===== config.mk =====
export PLATFORM = ihp-sg13g2
export DESIGN_NAME = load_store_unit
export DESIGN_NICKNAME = d
export VERILOG_FILES = /design/src/rtl/lsu_pkg.sv /design/src/rtl/load_store_unit_format.sv /design/src/rtl/load_store_unit.sv
export SDC_FILE = /design/constraint.sdc
export NUM_CORES = 1
export LEC_CHECK = 0
export BUFFER_PORTS_ARGS = -buffer_cell sg13g2_buf_2
export CAP_MARGIN = 10
export CORE_MARGIN = 25
export CORE_UTILIZATION = 45
export DETAILED_ROUTE_END_ITERATION = 12
export PLACE_DENSITY = 0.82
export REMOVE_ABC_BUFFERS = 1
export SYNTH_ARGS = -nofsm -noshare
export SYNTH_HDL_FRONTEND = slang
export SYNTH_SLANG_ARGS = --single-unit

===== constraint.sdc =====
create_clock -name clk -period 1.1 [get_ports clk]
set_input_delay 0.11 -clock clk [delete_from_list [all_inputs] [get_ports clk]]
set_output_delay 0.11 -clock clk [all_outputs]
set_load 0.005 [all_outputs]

===== src/rtl/lsu_pkg.sv =====
// Shared types and helpers for the load/store unit: FSM states, beat counting
// and the byte-lane selection used when capturing read data.
package lsu_pkg;

    localparam int BEATS = 4;
    localparam int CNT_W = $clog2(BEATS);

    typedef enum logic [2:0] {
        IDLE,
        WR,
        RD,
        RDLAST,
        RESP
    } state_e;

    // Read data arrives one cycle after its strobe, so RD captures the previous
    // beat's lane while RDLAST captures the lane of the final beat itself.
    function automatic logic [CNT_W-1:0] cap_lane(input state_e st, input logic [CNT_W-1:0] k);
        return (st == RDLAST) ? k : k - CNT_W'(1);
    endfunction

endpackage


===== src/rtl/load_store_unit_format.sv =====
// Turns the captured read bytes into the load result: zero/sign-extended byte
// or little-endian word.
module lsu_load_format
    import lsu_pkg::*;
#(
    parameter int N      = 32,
    parameter int DATA_W = 8
) (
    input  logic [BEATS-1:0][DATA_W-1:0] bytes_i,
    input  logic                         byte_i,
    input  logic                         signed_i,
    output logic [N-1:0]                 data_o
);

    always_comb begin
        data_o = N'(bytes_i);
        if (byte_i) begin
            data_o = {{(N-DATA_W){signed_i & bytes_i[0][DATA_W-1]}}, bytes_i[0]};
        end
    end

endmodule


===== src/rtl/load_store_unit.sv =====
// MEM-stage sequencer: runs one load/store as 1 or 4 byte beats against a
// byte-wide memory and returns a single response pulse.
module load_store_unit
    import lsu_pkg::*;
#(
    parameter int N      = 32,
    parameter int DATA_W = 8,
    parameter int ADDR_W = 12
) (
    input  logic              clk,
    input  logic              rst_n,
    input  logic              req_valid_i,
    output logic              req_ready_o,
    input  logic              req_write_i,
    input  logic              req_byte_i,
    input  logic              req_signed_i,
    input  logic [N-1:0]      req_addr_i,
    input  logic [N-1:0]      req_wdata_i,
    output logic              resp_valid_o,
    output logic [N-1:0]      resp_rdata_o,
    output logic              resp_err_o,
    output logic [ADDR_W-1:0] mem_addr_o,
    output logic              mem_re_o,
    output logic              mem_we_o,
    output logic [DATA_W-1:0] mem_wdata_o,
    input  logic [DATA_W-1:0] mem_rdata_i
);

    state_e                       state_q, state_d;
    logic [CNT_W-1:0]             k_q, k_d;
    logic [ADDR_W-1:0]            addr_q, addr_d;
    logic [BEATS-1:0][DATA_W-1:0] wdata_q, wdata_d;
    logic [BEATS-1:0][DATA_W-1:0] bytes_q, bytes_d;
    logic [DATA_W-1:0]            mem_wdata_q, mem_wdata_d;
    logic                         byte_q, byte_d;
    logic                         signed_q, signed_d;
    logic                         write_q, write_d;
    logic                         err_q, err_d;
    logic [CNT_W-1:0]             last_k;
    logic                         misalign;
    logic [N-1:0]                 load_data;
    logic                         unused_addr_bits;

    assign unused_addr_bits = ^req_addr_i[N-1:ADDR_W];
    assign last_k   = byte_q ? '0 : CNT_W'(BEATS-1);
    assign misalign = !req_byte_i && (req_addr_i[1:0] != 2'b00);

    always_comb begin
        state_d     = state_q;
        k_d         = k_q;
        addr_d      = addr_q;
        wdata_d     = wdata_q;
        bytes_d     = bytes_q;
        mem_wdata_d = mem_wdata_q;
        byte_d      = byte_q;
        signed_d    = signed_q;
        write_d     = write_q;
        err_d       = err_q;
        case (state_q)
            IDLE: begin
                if (req_valid_i) begin
                    byte_d   = req_byte_i;
                    signed_d = req_signed_i;
                    write_d  = req_write_i;
                    err_d    = misalign;
                    if (misalign) begin
                        state_d = RESP;
                    end else begin
                        // Address/counter only move for real beats so mem_addr_o holds otherwise.
                        addr_d  = req_addr_i[ADDR_W-1:0];
                        wdata_d = req_wdata_i;
                        k_d     = '0;
                        state_d = req_write_i ? WR : RD;
                        if (req_write_i) mem_wdata_d = req_wdata_i[DATA_W-1:0];
                    end
                end
            end
            WR: begin
                if (k_q == last_k) begin
                    state_d = RESP;
                end else begin
                    k_d         = k_q + CNT_W'(1);
                    mem_wdata_d = wdata_q[k_q + CNT_W'(1)];
                end
            end
            RD: begin
                if (k_q != '0) bytes_d[cap_lane(state_q, k_q)] = mem_rdata_i;
                if (k_q == last_k) state_d = RDLAST;
                else               k_d     = k_q + CNT_W'(1);
            end
            RDLAST: begin
                bytes_d[cap_lane(state_q, k_q)] = mem_rdata_i;
                state_d = RESP;
            end
            RESP:    state_d = IDLE;
            default: state_d = IDLE;
        endcase
    end

    always_ff @(posedge clk or negedge rst_n) begin
        if (!rst_n) begin
            state_q     <= IDLE;
            k_q         <= '0;
            addr_q      <= '0;
            wdata_q     <= '0;
            bytes_q     <= '0;
            mem_wdata_q <= '0;
            byte_q      <= 1'b0;
            signed_q    <= 1'b0;
            write_q     <= 1'b0;
            err_q       <= 1'b0;
        end else begin
            state_q     <= state_d;
            k_q         <= k_d;
            addr_q      <= addr_d;
            wdata_q     <= wdata_d;
            bytes_q     <= bytes_d;
            mem_wdata_q <= mem_wdata_d;
            byte_q      <= byte_d;
            signed_q    <= signed_d;
            write_q     <= write_d;
            err_q       <= err_d;
        end
    end

    lsu_load_format #(.N(N), .DATA_W(DATA_W)) u_fmt (
        .bytes_i  (bytes_q),
        .byte_i   (byte_q),
        .signed_i (signed_q),
        .data_o   (load_data)
    );

    assign req_ready_o  = (state_q == IDLE);
    assign mem_we_o     = (state_q == WR);
    assign mem_re_o     = (state_q == RD);
    assign mem_addr_o   = addr_q + ADDR_W'(k_q);
    assign mem_wdata_o  = mem_wdata_q;
    assign resp_valid_o = (state_q == RESP);
    assign resp_err_o   = resp_valid_o & err_q;
    assign resp_rdata_o = (resp_valid_o && !write_q && !err_q) ? load_data : '0;

endmodule

==> results of run 1 <==
power groups by stage:
stage	Clock [mW]	Sequential (mW)	Combinational [mW]
4_1_cts	1.96	7.45	5.06
3_5_place_dp	0	7.54	4.21
2_1_floorplan	0	7.41	2.65
3_3_place_gp	0	7.46	4.09
6_report	1.93	7.45	5.94
5_1_grt	2.08	7.58	6.37
cell families after synthesis:
logic type / count (synthesis) / share of synthesized area [%]
muxes: 104 / 23.8
AOI/OAI and AO/OA: 43 / 4.86
buffers and inverters: 41 / 6.72
and+or+nand+nor: 83 / 9.13
DFF: 93 / 53.1
xor gates and xnor gates: 14 / 2.37
layout make-up:
cell class | instances | share of cell area [%]
clock buffer | 17 | 3.18
clock inverter | 3 | 0.132
inverter | 11 | 0.559
multi-input combinational | 244 | 29.9
sequential | 93 | 37.1
timing repair buffer | 282 | 29.1
through the flow:
stage | power (mW) | instance area [um^2]
6_report | 15.3 | 12300
3_5_place_dp | 11.8 | 9750
5_1_grt | 16.0 | 12300
2_1_floorplan | 10.1 | 8070
4_1_cts | 14.5 | 11700
3_3_place_gp | 11.5 | 9750
critical path: stages (launching register included):
cell and delay, ns:
dfrbpq_2 0.21, and4_1 0.18, a21oi_2 0.05, buf_2 0.11, buf_8 0.08, nor3_2 0.07, xor2_1 0.11, buf_2 0.09
registers in the layout, indices dropped and copies added, names as in the netlist:
name,count
addr_q,12
mem_wdata_o,8
wdata_q,32
bytes_q,32
byte_q,1
signed_q,1
state_q,3
k_q,2
write_q,1
err_q,1
worst max path at each step:
stage | start | end | slack, ns | cells after the start
CTS | k_q[0]$_DFFE_PN0P_ | mem_addr_o[8] | -0.26 | 7
global placement | state_q[0]$_DFFE_PN0P_ | bytes_q[1]$_DFFE_PN0P_ | 0.01 | 5
detailed placement | state_q[0]$_DFFE_PN0P_ | resp_rdata_o[21] | -0.03 | 6
floorplan | state_q[0]$_DFFE_PN0P_ | addr_q[10]$_DFFE_PN0P_ | -1.04 | 3
global route | k_q[0]$_DFFE_PN0P_ | mem_addr_o[8] | -0.32 | 7
finish | addr_q[2]$_DFFE_PN0P_ | mem_addr_o[8] | -0.25 | 7
layer usage:
metal   GRT usage (%)  wire length, um  up-vias
Metal4          0.198              584        0
Metal3           11.5             8650       91
Metal1              -                -     1959
Metal5              0                0        -
Metal2           19.1            11100     1766
layout by cell type (no fill, tap or decap), types with 8 or more instances in the layout:
cell	count
a21oi_1	10
a21oi_2	25
and2_1	11
buf_1	47
buf_2	137
buf_8	48
dfrbpq_1	81
dfrbpq_2	12
dlygate4sd3_1	57
inv_1	11
mux2_1	96
mux4_1	8
nand2_2	8
nand2b_1	24
xnor2_1	9
what timing repair did:
action,CTS,global route
hold buffers,57,0
setup endpoints to repair,55,131
setup buffers,26,24
pin swaps,28,28
resized for setup,85,63
endpoints found under the hold margin,79,0
==> results.yml, run 1 <==
grt:
  grt_pass1_vias: 4070
  grt_pass1_wl_mm: 30.1
  antenna_found_initial: 0
  grt_use_total_pct: 7.49
  overflow: 0
  grt_max_degree: 17
synth:
  yosysTopAreaCellShare_pct: 53.1
  syn_area_um2: 8580
  synth.avg_cell_area_um2: 22.7
  synth_cells: 378
  synth.ff_latch_count: 93
  synth.most_common_cell: "mux2_1"
  synth-seq-area-share_pct: 53.1
  synth_warnings: 1
  synth.distinct_cells: 36
  synth_largest_area_cell: "dfrbpq_1"
  synth_ff_type: "dfrbpq_1"
  synthTopCellsByCount: "96 x mux2_1, 93 x dfrbpq_1, 34 x a21oi_1, 24 x nand2b_1"
  synth.area.top_cells: "dfrbpq_1 53%, mux2_1 20%, a21oi_1 3.6%"
clocking:
  cts_buffers: 17
  cts_tree: "done"
  cts.sinks: 93
  clkTransAtPathRegs_ns: 0.04
  htreeDepth: 4
  clk_path_buf_depth: 2
  root_buffer: "buf_4"
  clock_latency_ns: 0.34
placement:
  pre_cts_ws_ns: -0.0300
  place_inst: 529
  hpwl_mm: 13.8
  routabilityCongestion: 0.555
  io_buffers: 114
die:
  io_pins: 135
  die_x_um: 188
  die_area_um2: 35400
  start_util_pct: 45.9
  rows: 36
  core_um2: 18700
  tapCellCount: 0
  die_y_um: 188
worst_setup_path:
  r2r-end: "mem_wdata_o[3]$_DFFE_PN0P_"
  start_kind: "flop"
  rr_startpoint: "k_q[0]$_DFFE_PN0P_"
  reg2reg_slack_ns: -0.11
  timing_worst_setup_path_type: "flop to output pin"
  worst-path-max-fanout: 4
  crit_arrival_ns: 1.24
  critPathCaptureType: "output pin"
  worstPathRequired_ns: 0.99
  r2r.worst_path.cells: 9
sta:
  fmax_mhz: 739
  tightest_slew_ns: 0.236
  slew_viol_final: 0
  drv_fanout: 1
  period_share_pct: 123
  whs_ns: 0.147
  skew_ns: 0.00324
  fin_tns_setup_ns: -11.68
  relSlewSlack_pct: 90.6
  min_period_ns: 1.35
  setup_viol_count_final: 124
  grt_setup_unrepaired: "true"
  fin_ws_ns: -0.254
  hold_viol: 0
pwr:
  peakVddDrop_mv: 10.7
  p_switching_mw: 3.70
  p_leak_nw: 530
  netSwitchingFraction_pct: 24.1
  p_seq_share_pct: 48.6
  p_per_area_nw_per_um2: 1240
  internal_power_mw: 11.6
  p_comb_share_pct: 38.8
  p_clk_share_pct: 12.6
cells_and_area:
  final_layout_size_suffix_gt1_share_pct: 40.5
  multi_input_area_um2: 3690
  nNetsFinal: 727
  fin_cells: 650
  diodes: 0
  n_fill_cell: 804
  utilization_pct: 66.0
  regArea_um2: 4580
  syn_to_final_growth_pct: 43.6
run:
  drv_cap: 0
routing:
  postRouteWirelength_mm: 20.4
  viasPerCell: 5.87
  drc: 0
  initialDrtViolationCount: 228
  drt-pass1-iter-count: 4
  wire_per_inst_um: 31.4
  ant_nets: 0
  vias: 3816
run_status:
  failed_checks: "max-fanout violations, negative setup slack"
  outcome: "complete, but fails checks"
worst_hold_path:
  hold_class: "input port to async pin"
(Power assumes the default switching activity.)
==> run 2, diff against run 1 <==
--- a/config.mk
+++ b/config.mk
@@ -11,6 +11,7 @@
 export CORE_UTILIZATION = 45
 export DETAILED_ROUTE_END_ITERATION = 12
 export PLACE_DENSITY = 0.82
+export RECOVER_POWER = 25
 export REMOVE_ABC_BUFFERS = 1
 export SYNTH_ARGS = -nofsm -noshare
 export SYNTH_HDL_FRONTEND = slang
==> run 2 against run 1 <==
The flow still finishes with violations (max-fanout violations, negative setup slack). Wire length about the same. Clock skew about the same. Setup slack worse by 0.0024 ns. Highest routed layer unchanged. Non-clock buffer count unchanged. Total power about the same. Via count shrank 0.42%.
==> results.yml, run 2 (synthesis gave the netlist of run 1 again) <==
run_status:
  outcome: "complete, but fails checks"
  failed_checks: "max-fanout violations, negative setup slack"
worst_hold_path:
  hold_class: "input port to async pin"
grt:
  grt_pass1_vias: 4070
  antenna_found_initial: 0
  grt_use_total_pct: 7.49
  grt_max_degree: 17
  overflow: 0
  grt_pass1_wl_mm: 30.1
run:
  drv_cap: 0
pwr:
  p_total_mw: 15.3
  p_per_area_nw_per_um2: 1240
  internal_power_mw: 11.6
  p_switching_mw: 3.69
  netSwitchingFraction_pct: 24.1
  p_seq_share_pct: 48.7
  peakVddDrop_mv: 10.7
  p_comb_share_pct: 38.8
  p_clk_share_pct: 12.6
  p_leak_nw: 530
routing:
  viasPerCell: 5.85
  dr_wl_metal3_mm: 8.63
  drc: 0
  wl_metal2_mm: 11.2
  wire_per_inst_um: 31.3
  dr_wl_metal4_um: 519
  vias: 3800
  postRouteWirelength_mm: 20.4
  initialDrtViolationCount: 230
  ant_nets: 0
  drt-pass1-iter-count: 4
sta:
  grt_setup_unrepaired: "true"
  slew_viol_final: 0
  min_period_ns: 1.36
  relSlewSlack_pct: 90.5
  skew_ns: 0.00326
  fin_tns_setup_ns: -11.74
  drv_fanout: 1
  hold_viol: 0
  period_share_pct: 123
  fmax_mhz: 737
  setup_viol_count_final: 124
  fin_ws_ns: -0.256
  tightest_slew_ns: 0.238
clocking:
  clk_path_buf_depth: 2
  cts_buffers: 17
  root_buffer: "buf_4"
  clkTransAtPathRegs_ns: 0.04
  cts_tree: "done"
  cts.sinks: 93
  htreeDepth: 4
  clock_latency_ns: 0.34
cells_and_area:
  reg_top3: "bytes_q: 32 flops, wdata_q: 32 flops, addr_q: 12 flops"
  syn_to_final_growth_pct: 43.4
  layout_common_cells: "134 x buf_2, 96 x mux2_1, 81 x dfrbpq_1"
  nNetsFinal: 727
  final_layout_size_suffix_gt1_share_pct: 39.8
  diodes: 0
  final_common_cell: "buf_2"
  fin_cells: 650
worst_setup_path:
  worstPathRequired_ns: 0.99
  timing_worst_setup_path_type: "flop to output pin"
  worst-path-max-fanout: 3
  crit_arrival_ns: 1.25
  start_kind: "flop"
  critPathCaptureType: "output pin"
placement:
  hpwl_mm: 13.8
  routabilityCongestion: 0.555
  io_buffers: 114
  place_inst: 529
die:
  core_um2: 18700
  start_util_pct: 45.9
  die_y_um: 188
  io_pins: 135
  die_x_um: 188
  die_area_um2: 35400
  rows: 36
  tapCellCount: 0
run 2: cell types whose count changed in the layout (fill, tap and decap cells not counted):
cell,before,now
buf_1,47,51
buf_8,48,47
buf_2,137,134
run 2: power groups by stage:
| stage | clock (mW) | combinational (mW) | sequential [mW] |
|---|---|---|---|
| final | 1.92 | 5.94 | 7.45 |
| after floorplan | 0 | 2.65 | 7.41 |
| after global routing | 2.08 | 6.37 | 7.58 |
| after CTS | 1.96 | 5.06 | 7.45 |
| after global placement | 0 | 4.09 | 7.46 |
| after detailed placement | 0 | 4.21 | 7.54 |
run 2: timing repair:
action	CTS	global route
pin swaps	28	28
resized for setup	85	63
hold buffers	57	0
endpoints found under the setup margin	55	131
setup buffers	26	24
hold endpoints to repair	79	0
run 2: final timing paths:
path	from	end	slack, ns	cells past startpoint
max in group asynchronous	rst_n	bytes_q[29]$_DFFE_PN0P_	0.46	3
worst max-delay path	k_q[0]$_DFFE_PN0P_	mem_addr_o[8]	-0.26	7
worst min register to register	addr_q[0]$_DFFE_PN0P_	addr_q[0]$_DFFE_PN0P_	0.31	2
worst min-delay path	rst_n	wdata_q[23]$_DFFE_PN0P_	0.23	2
worst max register to register	k_q[0]$_DFFE_PN0P_	mem_wdata_o[3]$_DFFE_PN0P_	-0.12	9
min in group clk	addr_q[0]$_DFFE_PN0P_	addr_q[0]$_DFFE_PN0P_	0.31	2
run 2: layout make-up:
| type | count | area [um^2] |
|---|---|---|
| fill | 809 | 6380 |
| clock inverter | 3 | 16.3 |
| inverter | 11 | 68.9 |
| timing repair buffer | 282 | 3560 |
| clock buffer | 17 | 392 |
| multi-input combinational | 244 | 3690 |
| sequential | 93 | 4580 |
run 2: per-stage QoR:
stage	setup WS, ns	utilization (%)	instance area, um^2	hold WS (ns)
global route	-0.322	65.9	12300	0.223
detailed placement	-0.0300	52.2	9750	0.303
floorplan	-1.04	-	8070	0.207
CTS	-0.256	62.7	11700	0.146
global placement	0.0134	52.2	9750	0.301
finish	-0.256	65.9	12300	0.225
run 2: critical path, stage by stage, from the launching register on:
cell,delay [ns]
dfrbpq_2,0.21
a21o_1,0.14
a21oi_2,0.09
buf_2,0.11
buf_8,0.08
nor3_2,0.07
xor2_1,0.11
buf_2,0.09
run 2: routing by layer:
| metal | vias up | global-route usage, % | part of all wire (%) |
|---|---|---|---|
| Metal2 | 1760 | 19.1 | 55 |
| Metal5 | - | 0 | 0 |
| Metal4 | 0 | 0.198 | 2.5 |
| Metal1 | 1959 | - | - |
| Metal3 | 81 | 11.5 | 42 |
==> run 3, diff against run 2 <==
--- a/config.mk
+++ b/config.mk
@@ -5,7 +5,7 @@
 export SDC_FILE = /design/constraint.sdc
 export NUM_CORES = 1
 export LEC_CHECK = 0
-export BUFFER_PORTS_ARGS = -buffer_cell sg13g2_buf_2
+export BUFFER_PORTS_ARGS = -buffer_cell sg13g2_buf_1
 export CAP_MARGIN = 10
 export CORE_MARGIN = 25
 export CORE_UTILIZATION = 45
==> run 3 against run 2 <==
Sequential share of layout area rose by 1.6 points. The run still ends with max-fanout violations, negative setup slack unresolved. Die area is the same. Core utilization decreased by 2.7 points. Critical path type unchanged. Non-clock buffer count shrank 12.
==> results.yml, run 3 (synthesis gave the netlist of run 1 again) <==
worst_setup_path:
  crit_start: "addr_q[0]$_DFFE_PN0P_"
  r2r-end: "bytes_q[4]$_DFFE_PN0P_"
  reg2reg_slack_ns: -0.05
  worst-path-max-fanout: 4
  r2r.worst_path.cells: 7
  crit_arrival_ns: 1.27
  timing_worst_setup_path_type: "flop to output pin"
  rr_startpoint: "k_q[0]$_DFFE_PN0P_"
  setup.worst_path.end: "mem_addr_o[5]"
  start_kind: "flop"
  critPathCaptureType: "output pin"
  worstPathRequired_ns: 0.99
clocking:
  htreeDepth: 4
  root_buffer: "buf_4"
  cts_buffers: 17
  clk_path_buf_depth: 2
  cts.sinks: 93
  clkTransAtPathRegs_ns: 0.04
  cts_tree: "done"
  clock_latency_ns: 0.34
die:
  tapCellCount: 0
  die_area_um2: 35400
  die_y_um: 188
  rows: 36
  core_um2: 18700
  start_util_pct: 45.9
  die_x_um: 188
  io_pins: 135
worst_hold_path:
  hold_class: "input port to flop"
cells_and_area:
  final_common_cell: "buf_1"
  syn_to_final_growth_pct: 37.5
  design_area_um2: 11800
  reg_top3: "bytes_q: 32 flops, wdata_q: 32 flops, addr_q: 12 flops"
  nNetsFinal: 715
  final_layout_size_suffix_gt1_share_pct: 28.4
  fin_cells: 638
  layout_common_cells: "120 x buf_1, 96 x mux2_1, 81 x dfrbpq_1"
  diodes: 0
run_status:
  outcome: "complete, but fails checks"
  failed_checks: "max-fanout violations, negative setup slack"
placement:
  io_buffers: 114
  routabilityCongestion: 0.556
  pre_cts_ws_ns: -0.0257
  place_inst: 526
  hpwl_mm: 13.8
  dpl_cell_area_um2: 9530
grt:
  grt_pass1_vias: 3971
  overflow: 0
  grt_max_degree: 17
  antenna_found_initial: 0
  grt_pass1_wl_mm: 29.1
  grt_use_total_pct: 7.21
routing:
  postRouteWirelength_mm: 19.9
  drc: 0
  ant_nets: 0
  drt-pass1-iter-count: 4
  initialDrtViolationCount: 179
  vias: 3728
  wire_per_inst_um: 31.2
  viasPerCell: 5.84
sta:
  grt_setup_unrepaired: "true"
  tightest_slew_ns: 0.224
  whs_ns: 0.0126
  slew_viol_final: 0
  hold_viol: 0
  fin_ws_ns: -0.277
  drv_fanout: 1
  skew_ns: 0.00424
  fmax_mhz: 726
  period_share_pct: 125
  min_period_ns: 1.38
  relSlewSlack_pct: 91.0
  setup_viol_count_final: 69
pwr:
  peakVddDrop_mv: 17.0
  p_total_mw: 14.9
  p_per_area_nw_per_um2: 1260
  p_leak_nw: 545
run:
  drv_cap: 0
run 3: routing by layer:
layer | track usage [%] | vias to the layer above | wire (um)
Metal1 | - | 1929 | -
Metal3 | 11.5 | 71 | 8750
Metal4 | 0.149 | 0 | 452
Metal5 | 0 | - | 0
Metal2 | 17.8 | 1728 | 10700
run 3: stage by stage:
stage | utilization (%) | setup TNS (ns)
final | 63.2 | -9.08
after global routing | 63.2 | -13.82
after CTS | 60.2 | -10.60
after detailed placement | 51.0 | -0.252
after global placement | 51.0 | 0
after floorplan | - | -55.83
run 3: worst min-delay path by stage:
stage / depth (start not counted) / to / startpoint / slack [ns]
floorplan: 0 / addr_q[0]$_DFFE_PN0P_ / rst_n / 0.21
global placement: 2 / wdata_q[18]$_DFFE_PN0P_ / req_wdata_i[18] / 0.30
detailed placement: 2 / wdata_q[9]$_DFFE_PN0P_ / req_wdata_i[9] / 0.30
CTS: 3 / addr_q[1]$_DFFE_PN0P_ / req_addr_i[1] / 0.003
global route: 1 / wdata_q[26]$_DFFE_PN0P_ / rst_n / -0.0006
finish: 3 / addr_q[1]$_DFFE_PN0P_ / req_addr_i[1] / 0.01
run 3: area by class of cell:
class | instances | area (um^2)
inverters | 11 | 76.2
fillers | 842 | 6880
repair buffers | 270 | 3050
clock buffers | 17 | 392
multi-input cells | 244 | 3690
clock inverters | 3 | 16.3
flip-flops and latches | 93 | 4580
run 3: repair_timing:
action | 4_1_cts | 5_1_grt
setup buffers | 19 | 23
hold buffers | 51 | 2
pin swaps | 19 | 17
resized for setup | 96 | 67
endpoints found under the hold margin | 55 | 5
setup endpoints to repair | 63 | 133
run 3: report_power, final:
group | total, mW | internal (mW) | switching, mW
sequential | 7.45 | 6.80 | 0.656
combinational | 5.50 | 3.34 | 2.16
clock | 1.93 | 1.11 | 0.822
run 3: worst max-delay path: stages (launching register included):
cell and delay (ns):
dfrbpq_2 0.20, and4_1 0.20, a21o_1 0.15, buf_1 0.09, nand3_1 0.08, xnor2_1 0.11, buf_1 0.09
